==> src/rtl/if_id_buffer.sv <==
// Two-entry elastic buffer between fetch and decode with flush support.
// Optional statistics counters are built when IF_ID_BUFFER_STAT_EN is defined.
module if_id_buffer #(
  parameter int              XLEN      = 32,
  parameter logic [XLEN-1:0] NOP_INSTR = 'h13
) (
  input  logic            clk,
  input  logic            rst,
  input  logic            in_valid,
  input  logic [XLEN-1:0] in_pc,
  input  logic [XLEN-1:0] in_pc_add4,
  input  logic [XLEN-1:0] in_instr,
  output logic            in_ready,
  input  logic            flush,
  output logic            out_valid,
  input  logic            out_ready,
  output logic [XLEN-1:0] out_pc,
  output logic [XLEN-1:0] out_pc_add4,
  output logic [XLEN-1:0] out_instr,
  output logic [31:0]     stall_cnt,
  output logic [15:0]     flush_cnt
);

  logic [XLEN-1:0] pc_mem    [2];
  logic [XLEN-1:0] add4_mem  [2];
  logic [XLEN-1:0] instr_mem [2];
  logic            wptr;
  logic            rptr;
  logic [1:0]      count;
  logic            push;
  logic            pop;

  // in_ready looks only at count so decode stalls never reach the fetch path
  assign in_ready  = (count != 2'd2);
  assign out_valid = (count != 2'd0);
  assign push      = in_valid & in_ready & ~flush;
  assign pop       = out_valid & out_ready & ~flush;

  assign out_pc      = out_valid ? pc_mem[rptr]    : '0;
  assign out_pc_add4 = out_valid ? add4_mem[rptr]  : '0;
  assign out_instr   = out_valid ? instr_mem[rptr] : NOP_INSTR;

  always_ff @(posedge clk or negedge rst) begin
    if (!rst) begin
      wptr  <= 1'b0;
      rptr  <= 1'b0;
      count <= 2'd0;
      for (int i = 0; i < 2; i++) begin
        pc_mem[i]    <= '0;
        add4_mem[i]  <= '0;
        instr_mem[i] <= '0;
      end
    end else if (flush) begin
      wptr  <= 1'b0;
      rptr  <= 1'b0;
      count <= 2'd0;
    end else begin
      if (push) begin
        pc_mem[wptr]    <= in_pc;
        add4_mem[wptr]  <= in_pc_add4;
        instr_mem[wptr] <= in_instr;
        wptr            <= ~wptr;
      end
      if (pop) begin
        rptr <= ~rptr;
      end
      case ({push, pop})
        2'b10:   count <= count + 2'd1;
        2'b01:   count <= count - 2'd1;
        default: count <= count;
      endcase
    end
  end

`ifdef IF_ID_BUFFER_STAT_EN
  // Saturating event counters, cleared only by reset
  always_ff @(posedge clk or negedge rst) begin
    if (!rst) begin
      stall_cnt <= '0;
      flush_cnt <= '0;
    end else begin
      if (in_valid && !in_ready && (stall_cnt != '1)) begin
        stall_cnt <= stall_cnt + 32'd1;
      end
      if (flush && (flush_cnt != '1)) begin
        flush_cnt <= flush_cnt + 16'd1;
      end
    end
  end
`else
  assign stall_cnt = '0;
  assign flush_cnt = '0;
`endif

endmodule

==> config.mk <==
export PLATFORM = asap7
export DESIGN_NAME = if_id_buffer
export DESIGN_NICKNAME = d
export VERILOG_FILES = /design/src/rtl/if_id_buffer.sv
export SDC_FILE = /design/constraint.sdc
export NUM_CORES = 1
export LEC_CHECK = 0
export ABC_AREA = 1
export BUFFER_PORTS_ARGS = -buffer_cell BUFx2_ASAP7_75t_R
export CORE_ASPECT_RATIO = 1.75
export CORE_MARGIN = 2.5
export CORE_UTILIZATION = 57
export CORNER = BC
export DETAILED_ROUTE_END_ITERATION = 8
export PLACE_DENSITY = 0.8
export REMOVE_ABC_BUFFERS = 1
export SLEW_MARGIN = 20
export SYNTH_ARGS = -nofsm -noshare
export SYNTH_HDL_FRONTEND = slang
export SYNTH_SLANG_ARGS = --single-unit
==> constraint.sdc <==
# times in ps, capacitances in fF
create_clock -name clk -period 210 [get_ports clk]
set_input_delay 21 -clock clk [delete_from_list [all_inputs] [get_ports clk]]
set_output_delay 21 -clock clk [all_outputs]
set_load 1 [all_outputs]
# After elaboration in Yosys (flattened, before gate mapping)
# Index checks and enable logic that the tools add are counted.
# word_totals
wordCells	55
input_bits	101
out_inout_bits	146
reg_bits	196
# op_classes
add_sub_neg	2
magnitude_cmp	3
muxes	23
n_eq_ne	3
bitwise	9
n_reduce_logical	6
# op_table
cell	n
2-to-1 mux 32 bit	13
bitwise mux 64 bit	3
demux 32 bit (select 1 bit)	1
nonzero test 2 bit	3
AND 1 bit	4
greater-or-equal comparator 2 bit, second input constant	2
2-to-1 mux 1 bit	4
inverter 1 -> 2 bit	2
case mux 2 bit (2 select lines)	1
inverter 1 bit	3
nonzero test 3 bit	1
adder 2 x 1 -> 2 bit, second input constant	1
equality test 2 x 1 -> 1 bit, second input constant	1
equality test 2 bit, second input constant	1
less-than comparator 2 x 1 -> 1 bit, second input constant	1
2-to-1 mux 2 bit	1
!= test 2 bit, second input constant	1
AND reduction 2 bit	1
subtractor 2 x 1 -> 2 bit, second input constant	1
logical AND 1 bit	1

# Longest topological paths before layout
# Gate-level depths: netlist of run 1.
# logic_depth
word_depth	6
ltp_mapped	9
ltp_nobuf	8

# Least setup slack after synthesis of run 1
# OpenSTA, ideal clock, no wires.
# synth_timing
path_kind	register -> register
start	register count[0]
end	register add4_mem[0] (netlist name)
stages_incl_launch_ff	9
synth_period_minus_slack_ps	188.5
setup_ps	14.6
required_ps	195.4
t_arrival_ps	173.9
path_buffers	2
path_slack_ps	21.5
path_cell_list	DFFASRHQNx1 INVx3 NOR2x2 INVx4 NAND2x2 OR2x6 BUFx3 BUFx3 AO21x2
# synth_via
elab_chain_len	4
# synth_lines
item	line_no	text
start, declared	29	logic [1:0] count;
start signal, assigned	68	2'b10: count <= count + 2'd1;
start signal, assigned	69	2'b01: count <= count - 2'd1;
start signal, assigned	70	default: count <= count;
!= test 2 bit	34	assign in_ready = (count != 2'd2);
named net in_ready	13	output logic in_ready,
AND 1 bit (2 in series)	36	assign push = in_valid & in_ready & ~flush;
AND reduction 2 bit (no source line)	n/a	
end signal, assigned by index	60	add4_mem[wptr] <= in_pc_add4;
end, declared	25	logic [XLEN-1:0] add4_mem [2];
# The timed path passes the listed nets, and every way through them passes these cells.
# A chain may end at the register's enable or synchronous reset.

# Worst setup path after layout of run 1
# layout_timing
start	register rptr
end	output port out_pc_add4[8]
# layout_via
elab_chain_len	5
# layout_lines
item	line_no	text
start, declared	28	logic rptr;
start signal, assigned	65	rptr <= ~rptr;
inverter 1 -> 2 bit (not written as such)	40	assign out_pc_add4 = out_valid ? add4_mem[rptr] : '0;
2-to-1 mux 32 bit (not written as such) (3 in series)	40	
2-to-1 mux 32 bit	40	
end, declared	18	output logic [XLEN-1:0] out_pc_add4,
# No other way between the ends. The select of a mux whose other input is x is not followed.

==> metrics.md, run 1 <==
| Metric | Value |
|---|---|
| Residual DRC | 0 |
| Worst R2R End | add4_mem[52] |
| Ordered cell list for the critical path | BUFx6f -> BUFx3 -> BUFx16f -> OA21x2 -> OA21x2 -> BUFx3 |
| Setup ws final | -40.5 ps |
| Final core occ | 0.772 |
| Setup slack on the worst flop-to-flop path | 3 ps |
| Yosys Warn Count | 1 |
| Simple-gate portion of the synthesized area | 0.121 |
| Die Span X | between 15 and 20 µm |
| XOR/XNOR Fraction of Synth Area | 0 |
| CP Data Required Time | between 150 and 200 ps |
| GP Congestion | 0.535 |
| Wire length per cell | 2.05 µm |
| Vias | around 12000 |
| Min-Delay Endpoint | pc_mem[35] |
| Synth top cells by count | INVx1, DFFASRHQNx1, NOR2x1, OA21x2, AO21x1 |
| Die Area | 475 µm² |
| H-tree lvl count | 4 |
| Worst vdd ir | ~0.013 V |
| Synth area leader | DFFASRHQNx1 |
| FF-to-FF Start | count[1] |
| Die Y-Extent | approximately 27 µm |
| Seq cells post-synth | 196 |
| Register area | 74.3 µm² |
| FF-to-FF path depth | 8 |
| Failing checks | setup timing |
| Final Setup Violations | 96 |
| I/O pins | 247 |
| Fillcell total | 1235 |
| Initial core utilization | 0.584 |
| Worst-Margin Slew | 109 ps |
| Pre-CTS setup slack | roughly 17 ps |
| DR vias/cell | 6.15 |
| Worst-Skew Late Latency | approximately 63 ps |
| Post-synthesis adder-cell area fraction | 0 |
| Initial drt markers | 339 |
| Worst hold path depth | 5 |
| Synth area leaders | DFFASRHQNx1, OA21x2, NOR2x1 |
| Core area | between 200 and 300 µm² |
| Largest family of logic cells by synthesized area | compound AO/OA/AOI/OAI gates |
| CP max stage cell | DFFASRHQNx1 |
| Fraction of registers with async set/reset | 1.00 |
| Worst Path Buf+Inv | 4 |
| Global route total overflow | 0 |
| WL M4 | roughly 560 µm |
| Lkg Pwr | 106 nW |
| Crit-path max FO | 24 |
| Number of global-route vias before repair | about 11000 |
| Compound-gate portion of the synthesized area | 0.244 |
| M2 Wirelength | 1280 µm |
| Post-synth top flop | DFFASRHQNx1 |
| CTS Buf Count | 17 |
| Hold Fails Final Rpt | 0 |
| Status | finished with violations |
| Hold crit path type | input port to register |
| DP HPWL | 2560 µm |
| Reg clk slew, reported paths | 10 ps |
| Post-synth cell types | 23 |
| CP arrival | around 230 ps |
| Final Max Tran Viols | 0 |
| Avg Cell Area, Syn | 0.129 µm² |
| Fmax | 3.99 GHz |
| WL final | 4050 µm |
| Maxcap violations | 0 |
| Buffers added on ports | 198 |
| TritonRoute pass-1 iters | 4 |
| Area of the multi-input gates | between 50 and 60 µm² |
| Worst Setup Path Type | register to output pin |
| Number of routed nets with antenna violations | 0 |
| Final Skew | 7.67 ps |
| Min Tclk post-route | 251 ps |
| Clock Path Buffers | 2 |
| Post-Syn Area | 158 µm² |
| P&R area growth vs syn | 32.3% |
| RSZ-0062 raised after global routing | yes |
| Post-route design area | 209 µm² |
| Placed inst area | around 180 µm² |
| Global-route wire length before repair | 5940 µm |
| Crit-path max cell delay | 50 ps |
| Period utilization | 1.19 |
| Cell with the most instances after synthesis | INVx1 |
| Final net count | about 1900 |
| Layout cell share with drive strength beyond 1 | 0.423 |
| Largest net degree at the start of global routing | 70 |
| Total GRT Usage | 0.0972 |
| Post-Syn Instances | around 1200 |
| M3 Routed Length | 2070 µm |
| Row Count | 80 |
| Max_slew headroom | 0.658 |
| Sequential fraction of the synthesis area | 0.470 |
| Total power | between 7 and 8 mW |
| Clock sinks | 196 |
| Top delay family on crit path | buffers and inverters |
| PwrDens | 37500 mW/mm² |
| Crit path launch type | register |
| Ant diodes | 0 |
| Setup crit end kind | output pin |
| Synth top area share | 0.470 |
| CTS tree | done |
| Root Buffer | BUFx8 |
| Fin Hold WS | 1.30 ps |
| Hold Path Origin | in_pc[3] |
==> cells by family (layout without fill, tap and decap cells) <==
kind of cell | count (synthesis) | in the layout
other | 2 | 244
DFF | 196 | 196
buffers and inverters | 418 | 766
AOI/OAI and AO/OA | 392 | 392
and+or+nand+nor | 214 | 216
==> layer usage <==
layer / vias to the layer above / share of wire / GRT usage
M1: 4568 / - / -
M2: 6618 / 0.31 / 0.197
M3: 838 / 0.51 / 0.201
M4: 118 / 0.14 / 0.0492
M5: 0 / 0.037 / 0.0291
M6: 0 / 0 / 0
M7: - / 0 / 0
==> where the power goes <==
| part | switching, mW | internal (mW) |
|---|---|---|
| sequential | 0.203 | 2.29 |
| clock | 0.567 | 0.924 |
| combinational | 1.68 | 2.17 |
==> through the flow <==
step,TNS (ps),std cells
2_1_floorplan,-51124,1342
6_report,-2927,1974
5_1_grt,-3626,1974
3_5_place_dp,0,1739
3_3_place_gp,0,1739
4_1_cts,-3100,1943
==> placed cells by master, fill, tap and decap left out, drive strengths merged <==
| cell type | Yosys | layout |
|---|---|---|
| INV | 296 | 302 |
| OAI21 | 4 | 4 |
| NAND3 | 1 | 1 |
| TIEHI | 1 | 196 |
| NAND2 | 12 | 13 |
| AOI21 | 3 | 3 |
| AND3 | 1 | 1 |
| NOR3 | 1 | 1 |
| TIELO | 1 | 48 |
| BUF | 122 | 464 |
| NOR2 | 198 | 198 |
| OR2 | 1 | 2 |
| OA21 | 186 | 186 |
| AO21 | 199 | 199 |
| DFFASRHQN | 196 | 196 |
==> worst min-delay path: cells and delay by family <==
family	cells	cell delay (ps)
AOI/OAI and AO/OA	1	13
buffers and inverters	3	32
and+or+nand+nor	1	9
==> how the worst max path moves through the flow <==
stage                   from              to  cells past startpoint
floorplan               rptr      out_pc[31]                      2
global placement    count[0]    out_instr[6]                      6
detailed placement  count[1]    add4_mem[25]                      7
CTS                 count[0]   out_instr[30]                      7
global route            rptr  out_pc_add4[8]                      6
finish                  rptr  out_pc_add4[8]                      6
==> what timing repair did <==
action / in CTS / in global routing
setup buffers: 7 / 11
pin swaps: 2 / 14
endpoints found under the setup margin: 97 / 199
endpoints found under the hold margin: 245 / 11
hold buffers: 160 / 8
cloned: 5 / 13
gates resized for setup: 77 / 47
==> sequential cells by signal (all words and copies together), names as in the netlist <==
| register | count |
|---|---|
| instr_mem | 64 |
| rptr | 1 |
| pc_mem | 64 |
| wptr | 1 |
| add4_mem | 64 |
| count | 2 |
==> cell type report <==
cell class / instances / area share
tap: 160 / 0.0223
sequential: 196 / 0.356
inverter: 296 / 0.0629
multi-input combinational: 608 / 0.280
timing repair buffer: 438 / 0.193
clock buffer: 26 / 0.0325
tie: 244 / 0.0511
clock inverter: 6 / 0.00223
Power figures use the tool's default switching activity.
==> inputs of run 2 (changes only) <==
--- a/config.mk
+++ b/config.mk
@@ -8,11 +8,11 @@
 export ABC_AREA = 1
 export BUFFER_PORTS_ARGS = -buffer_cell BUFx2_ASAP7_75t_R
 export CORE_ASPECT_RATIO = 1.75
-export CORE_MARGIN = 2.5
-export CORE_UTILIZATION = 57
+export CORE_UTILIZATION = 58
 export CORNER = BC
+export CTS_BUF_LIST = BUFx4_ASAP7_75t_R
 export DETAILED_ROUTE_END_ITERATION = 8
-export PLACE_DENSITY = 0.8
+export PLACE_DENSITY = 0.81
 export REMOVE_ABC_BUFFERS = 1
 export SLEW_MARGIN = 20
 export SYNTH_ARGS = -nofsm -noshare
==> metrics.md, run 2 (synthesized netlist as in run 1, its figures left out) <==
| Metric | Value |
|---|---|
| Status | finished with violations (unchanged) |
| Failing checks | setup timing (unchanged) |
| Layout cell share with drive strength beyond 1 | 0.451 (was 0.423) |
| Clock Power Share | 0.102 (was 0.190) |
| Logic pwr share | 0.553 (was 0.492) |
| DP HPWL | 2170 µm (was 2560 µm) |
| Setup TNS | -3389 ps (was -2927 ps) |
| Fin Hold WS | 3.87 ps (was 1.30 ps) |
| Residual DRC | 0 (unchanged) |
| Total GRT Usage | 0.124 (was 0.0972) |
| Vias | 12500 (was 12100) |
| CTS Buf Count | 17 (unchanged) |
| Crit path launch type | register (unchanged) |
| PwrDens | 33800 mW/mm² (was 37500 mW/mm²) |
| Placed cells | 1735 (was 1739) |
| Worst-Skew Late Latency | 58 ps (was 63 ps) |
| Worst hold path depth | 5 (unchanged) |
| Worst vdd ir | 0.00971 V (was 0.0135 V) |
| Reg clk slew, reported paths | 22 ps (was 10 ps) |
| M2 GRT Util | 0.249 (was 0.197) |
| M3 Usage GRT | 0.278 (was 0.201) |
| Commonest non-fill, non-tap cell in the layout | BUFx2 (unchanged) |
| CP max stage cell | DFFASRHQNx1 (unchanged) |
| Worst-Margin Slew | 161 ps (was 109 ps) |
| Final Setup Violations | 183 (was 96) |
| Number of routed nets with antenna violations | 0 (unchanged) |
| Initial core utilization | 0.589 (was 0.584) |
| Global route total overflow | 0 (unchanged) |
| RSZ-0062 raised after global routing | yes (unchanged) |
| Core area | 268 µm² (was 271 µm²) |
| Buffers added on ports | 198 (unchanged) |
| Final net count | 1953 (was 1902) |
| Worst Setup Path Type | register to output pin (unchanged) |
| CTS tree | done (unchanged) |
| I/O pins | 247 (unchanged) |
| Number of global-route vias before repair | 11600 (was 11200) |
| Fillcell total | 1208 (was 1235) |
| Max_slew headroom | 0.496 (was 0.658) |
| Worst path most repeated cell | BUFx3 |
| Top flop regs | add4_mem x64, instr_mem x64, pc_mem x64 (unchanged) |
| Post-Layout Cell Count | 2025 (was 1974) |
| CP Data Required Time | 189 ps (about the same) |
| Ant diodes | 0 (unchanged) |
| Ordered cell list for the critical path | BUFx3 -> INVx2 -> BUFx6f -> OA21x2 -> BUFx3 (was BUFx6f -> BUFx3 -> BUFx16f -> OA21x2 -> OA21x2 -> BUFx3) |
| Net Sw Frac | 0.335 (was 0.313) |
| Crit-path max cell delay | 45 ps (was 50 ps) |
| H-tree lvl count | 4 (unchanged) |
| Hold crit path type | input port to register (unchanged) |
| Switching power | 2.40 mW (was 2.45 mW) |
| Sequential Power Share | 0.345 (was 0.318) |
| Pre-CTS setup slack | 14.2 ps (was 16.8 ps) |
| Internal power | 4.77 mW (was 5.38 mW) |
| Lkg Pwr | 110 nW (was 106 nW) |
| WL final | 3770 µm (was 4050 µm) |
| Clock sinks | 196 (unchanged) |
| Die Span X | 14.5 µm (was 17.6 µm) |
| Initial drt markers | 202 (was 339) |
| Maxcap violations | 0 (unchanged) |
| Gr busiest metal | M3 (unchanged) |
| Setup slack on the worst flop-to-flop path | -10 ps (was 3 ps) |
| Root Buffer | BUFx4 (was BUFx8) |
| Final Skew | 3.29 ps (was 7.67 ps) |
| FF-to-FF path depth | 9 (was 8) |
| Row Count | 80 (unchanged) |
| Global-route wire length before repair | 5560 µm (was 5940 µm) |
| Fmax | 4.09 GHz (was 3.99 GHz) |
| Die Area | 345 µm² (was 475 µm²) |
| Crit-path max FO | 49 (was 24) |
| Post-route design area | 212 µm² (was 209 µm²) |
| GRT M4 Usage | 0.0386 (was 0.0492) |
| Placed inst area | 180 µm² (was 181 µm²) |
| Wire length per cell | 1.86 µm (was 2.05 µm) |
| CP arrival | 224 ps (was 230 ps) |
| P&R area growth vs syn | 34.1% (was 32.3%) |
| Period utilization | 1.16 (was 1.19) |
| Commonest cells after routing, fill and taps aside | BUFx2, INVx1, DFFASRHQNx1, TIEHIx1, OA21x2 (was BUFx2, INVx1, DFFASRHQNx1, TIEHIx1) |
| DR vias/cell | 6.15 (about the same) |
| TritonRoute pass-1 iters | 4 (unchanged) |
| Setup crit end kind | output pin (unchanged) |
| GP Congestion | 0.561 (was 0.535) |
| Clock Path Buffers | 2 (unchanged) |
| Hold Fails Final Rpt | 0 (unchanged) |
| Setup ws final | -34.5 ps (was -40.5 ps) |
| Largest net degree at the start of global routing | 72 (was 70) |
| Min Tclk post-route | 245 ps (was 251 ps) |
| Final Max Tran Viols | 0 (unchanged) |
| Die Y-Extent | 23.8 µm (was 27.0 µm) |
## run 2: cell count changes in the layout (fill, tap and decap cells not counted), moves of 4 or more
cell and change:
NOR2x2 +21, BUFx6f +4, BUFx8 -8, BUFx3 +15, BUFx12f +19, INVx2 +8, NOR2x1 -21, BUFx16f -20
BUFx4 +21, BUFx2 +15
## run 2: worst paths after layout
check / start / to
worst max-delay path: rptr / out_instr[25]
worst min-delay path: in_pc[8] / pc_mem[40]
worst max register to register: count[1] / instr_mem[7]
worst min register to register: instr_mem[61] / instr_mem[61]
max in group asynchronous: rst / pc_mem[41]
min in group asynchronous: rst / add4_mem[7]
## run 2: metal layers
layer  wire, µm  part of all wire  vias up
M7            0                 0        -
M6            0                 0        0
M5          149             0.040        0
M4          473              0.13      138
M3         2040              0.54     1012
M2         1100              0.29     6638
M1            -                 -     4672
## run 2: power groups by stage
| stage | clock network, mW | registers [mW] | logic (mW) |
|---|---|---|---|
| floorplan | 0 | 2.43 | 2.36 |
| global placement | 0 | 2.51 | 3.25 |
| detailed placement | 0 | 2.52 | 3.26 |
| CTS | 0.738 | 2.47 | 3.75 |
| global route | 0.774 | 2.50 | 4.12 |
| finish | 0.732 | 2.47 | 3.97 |
## run 2: stage by stage
step	power, mW	utilization
CTS	6.96	0.753
finish	7.17	0.790
detailed placement	5.78	0.670
global route	7.40	0.790
floorplan	4.79	-
global placement	5.76	0.670
## run 2: critical path: cells and delay by family, from the launching register on
family	cells	cell delay, ps
AOI/OAI and AO/OA	1	29
DFF	1	45
buffers and inverters	4	68
## run 2: layout make-up
type                       count  area [µm²]  area share
clock buffer                  18        1.84     0.00867
inverter                     296        13.1      0.0617
tap                          160        4.67      0.0220
clock inverter                14        1.05     0.00495
timing repair buffer         487        46.0       0.217
multi-input combinational    610        60.2       0.284
sequential                   196        74.3       0.351
tie                          244        10.7      0.0504
## run 2: what timing repair did
action,CTS,global route
pin swaps,17,35
resized for setup,115,106
setup buffers,14,19
endpoints found under the hold margin,233,3
cloned,10,22
endpoints found under the setup margin,97,279
hold buffers,193,2
==> inputs of run 3 (changes only) <==
--- a/config.mk
+++ b/config.mk
@@ -7,8 +7,11 @@
 export LEC_CHECK = 0
 export ABC_AREA = 1
 export BUFFER_PORTS_ARGS = -buffer_cell BUFx2_ASAP7_75t_R
+export CAP_MARGIN = 20
+export CELL_PAD_IN_SITES_DETAIL_PLACEMENT = 1
+export CELL_PAD_IN_SITES_GLOBAL_PLACEMENT = 1
 export CORE_ASPECT_RATIO = 1.75
-export CORE_UTILIZATION = 58
+export CORE_UTILIZATION = 45
 export CORNER = BC
 export CTS_BUF_LIST = BUFx4_ASAP7_75t_R
 export DETAILED_ROUTE_END_ITERATION = 8
==> metrics.md, run 3 (synthesized netlist as in run 1, its figures left out) <==
| Metric | Value |
|---|---|
| Crit path launch type | register (unchanged) |
| Wire length per cell | 2.00 µm (was 1.86 µm) |
| Status | finished with violations (unchanged) |
| CP Data Required Time | 189 ps (about the same) |
| PwrDens | 34200 mW/mm² (was 33800 mW/mm²) |
| Residual DRC | 0 (unchanged) |
| Worst Path Buf+Inv | 4 (unchanged) |
| Initial drt markers | 242 (was 202) |
| Setup ws final | -36.0 ps (was -34.5 ps) |
| Sequential Power Share | 0.350 (was 0.345) |
| FF-to-FF Start | count[0] (was count[1]) |
| Lkg Pwr | 99.3 nW (was 110 nW) |
| Logic pwr share | 0.541 (was 0.553) |
| Internal power | 4.64 mW (was 4.77 mW) |
| Worst vdd ir | 0.00832 V (was 0.00971 V) |
| Commonest cells after routing, fill and taps aside | BUFx2, INVx1, DFFASRHQNx1, TIEHIx1, NOR2x1 (was BUFx2, INVx1, DFFASRHQNx1, TIEHIx1, OA21x2) |
| Top flop regs | add4_mem x64, instr_mem x64, pc_mem x64 (unchanged) |
| Number of routed nets with antenna violations | 0 (unchanged) |
| DR vias/cell | 5.97 (was 6.15) |
| Global route total overflow | 0 (unchanged) |
| Net Sw Frac | 0.342 (was 0.335) |
| Period utilization | 1.17 (was 1.16) |
| Hold Fails Final Rpt | 0 (unchanged) |
| Die Y-Extent | 26.8 µm (was 23.8 µm) |
| Max_slew headroom | 0.533 (was 0.496) |
| M3 Usage GRT | 0.261 (was 0.278) |
| P&R area growth vs syn | 30.6% (was 34.1%) |
| Ant diodes | 0 (unchanged) |
| Layout cell share with drive strength beyond 1 | 0.431 (was 0.451) |
| Root Buffer | BUFx4 (unchanged) |
| Initial core utilization | 0.456 (was 0.589) |
| Crit-path max cell delay | 46 ps (was 45 ps) |
| Number of global-route vias before repair | 12300 (was 11600) |
| Maxcap violations | 0 (unchanged) |
| Global-route wire length before repair | 6270 µm (was 5560 µm) |
| Setup slack on the worst flop-to-flop path | -2 ps (was -10 ps) |
| Gr busiest metal | M3 (unchanged) |
| Final Skew | 3.96 ps (was 3.29 ps) |
| Crit-path max FO | 17 (was 49) |
| Switching power | 2.41 mW (was 2.40 mW) |
| Die Span X | 16.2 µm (was 14.5 µm) |
| H-tree lvl count | 4 (unchanged) |
| CP arrival | 225 ps (was 224 ps) |
| GP Congestion | 0.544 (was 0.561) |
| Worst Setup Path Type | register to output pin (unchanged) |
| Min Tclk post-route | 246 ps (was 245 ps) |
| Final Setup Violations | 99 (was 183) |
| M2 GRT Util | 0.225 (was 0.249) |
| Die Area | 433 µm² (was 345 µm²) |
| Largest net degree at the start of global routing | 55 (was 72) |
| Worst-Margin Slew | 150 ps (was 161 ps) |
| CTS tree | done (unchanged) |
| Failing checks | setup timing (unchanged) |
| Top delay family on crit path | buffers and inverters (unchanged) |
| Final Max Tran Viols | 0 (unchanged) |
| Core area | 346 µm² (was 268 µm²) |
| Clock sinks | 196 (unchanged) |
| Buffers added on ports | 198 (unchanged) |
| Cell depth of the worst setup path | 7 (was 5) |
| Setup crit end kind | output pin (unchanged) |
| TritonRoute pass-1 iters | 4 (unchanged) |
| Crit. Startpoint | count[1] (was rptr) |
| Clock Power Share | 0.109 (was 0.102) |
| GRT M4 Usage | 0.0306 (was 0.0386) |
| WL final | 4060 µm (was 3770 µm) |
| Post-Layout Cell Count | 2030 (was 2025) |
| Commonest non-fill, non-tap cell in the layout | BUFx2 (unchanged) |
| DP HPWL | 2490 µm (was 2170 µm) |
| Hold crit path type | input port to register (unchanged) |
| CTS Buf Count | 17 (unchanged) |
| Placed cells | 1770 (was 1735) |
| Fillcell total | 2718 (was 1208) |
| Clock Path Buffers | 2 (unchanged) |
| Total GRT Usage | 0.113 (was 0.124) |
| Row Count | 91 (was 80) |
| Worst-Skew Late Latency | 58 ps (about the same) |
| CP max stage cell | DFFASRHQNx1 (unchanged) |
| Vias | 12100 (was 12500) |
| RSZ-0062 raised after global routing | yes (unchanged) |
| Final net count | 1937 (was 1953) |
| Worst R2R End | instr_mem[59] (was instr_mem[7]) |
| Fmax | 4.07 GHz (was 4.09 GHz) |
| Total power | 7.06 mW (was 7.17 mW) |
| Reg clk slew, reported paths | 22 ps (about the same) |
| Setup crit end | out_instr[5] (was out_instr[25]) |
| I/O pins | 247 (unchanged) |
| FF-to-FF path depth | 9 (unchanged) |
| Ordered cell list for the critical path | BUFx3 -> NAND2x2 -> BUFx6f -> BUFx12f -> OA21x2 -> OA21x2 -> BUFx3 (was BUFx3 -> INVx2 -> BUFx6f -> OA21x2 -> BUFx3) |
run 3: changes by cell type in the layout (fill, tap and decap cells not counted), moves of 2 or more:
| cell | previous run | this run |
|---|---|---|
| BUFx12f | 27 | 8 |
| BUFx2 | 308 | 343 |
| BUFx3 | 112 | 85 |
| BUFx4 | 22 | 18 |
| BUFx6f | 29 | 27 |
| INVx2 | 8 | 3 |
| NOR2x1 | 165 | 192 |
| NOR2x2 | 33 | 6 |
| OR2x6 | 4 | 1 |
run 3: how the worst min path moves through the flow:
| stage | from | depth (start not counted) | endpoint |
|---|---|---|---|
| final | flush | 5 | count[0] |
| after global routing | flush | 5 | count[0] |
| after CTS | in_instr[25] | 5 | instr_mem[57] |
| after detailed placement | flush | 2 | count[1] |
| after global placement | flush | 2 | count[1] |
| after floorplan | rst | 0 | add4_mem[0] |
run 3: metrics by stage:
stage / setup TNS, ps / hold slack, ps / utilization / cell area (µm²) / worst slack (ps)
after floorplan: -51124 / 4.10 / - / 156 / -331
after global placement: 0 / 38.5 / 0.526 / 182 / 13.9
after detailed placement: 0 / 38.7 / 0.526 / 182 / 9.99
after CTS: -3091 / 0.970 / 0.588 / 204 / -36.9
after global routing: -4031 / 2.65 / 0.596 / 206 / -45.4
final: -2968 / 6.28 / 0.596 / 206 / -36.0
run 3: final cells by class:
type	count	area, µm²	area share
clock buffer	17	1.74	0.00841
clock inverter	14	1.66	0.00806
inverter	296	13.1	0.0635
multi-input combinational	608	58.2	0.282
sequential	196	74.3	0.360
tap	182	5.31	0.0257
tie	244	10.7	0.0517
timing repair buffer	473	41.3	0.200
run 3: power groups by stage:
stage | Sequential [mW] | Combinational [mW] | Clock (mW)
6_report | 2.47 | 3.82 | 0.768
3_3_place_gp | 2.51 | 3.32 | 0
2_1_floorplan | 2.43 | 2.36 | 0
3_5_place_dp | 2.52 | 3.34 | 0
4_1_cts | 2.47 | 3.72 | 0.779
5_1_grt | 2.50 | 3.99 | 0.816
run 3: routing by layer:
| metal | wire length (µm) | vias to the layer above |
|---|---|---|
| M1 | - | 4637 |
| M2 | 1370 | 6722 |
| M3 | 2230 | 644 |
| M4 | 337 | 119 |
| M5 | 120 | 0 |
| M6 | 0 | 0 |
| M7 | 0 | - |
run 3: worst reg2reg max path, delay by kind of cell, from the launching register on:
| family | cells | stage delay, ps |
|---|---|---|
| compound gates | 1 | 14 |
| buf+inv | 4 | 69 |
| flops | 1 | 46 |
| simple gates | 4 | 72 |
run 3: repair_timing:
item | in CTS | in global routing
hold buffers | 197 | 2
gates resized for setup | 63 | 30
hold endpoints to repair | 237 | 3
setup buffers | 10 | 8
endpoints found under the setup margin | 97 | 136
gates cloned | 9 | 3
pin swaps | 4 | 5
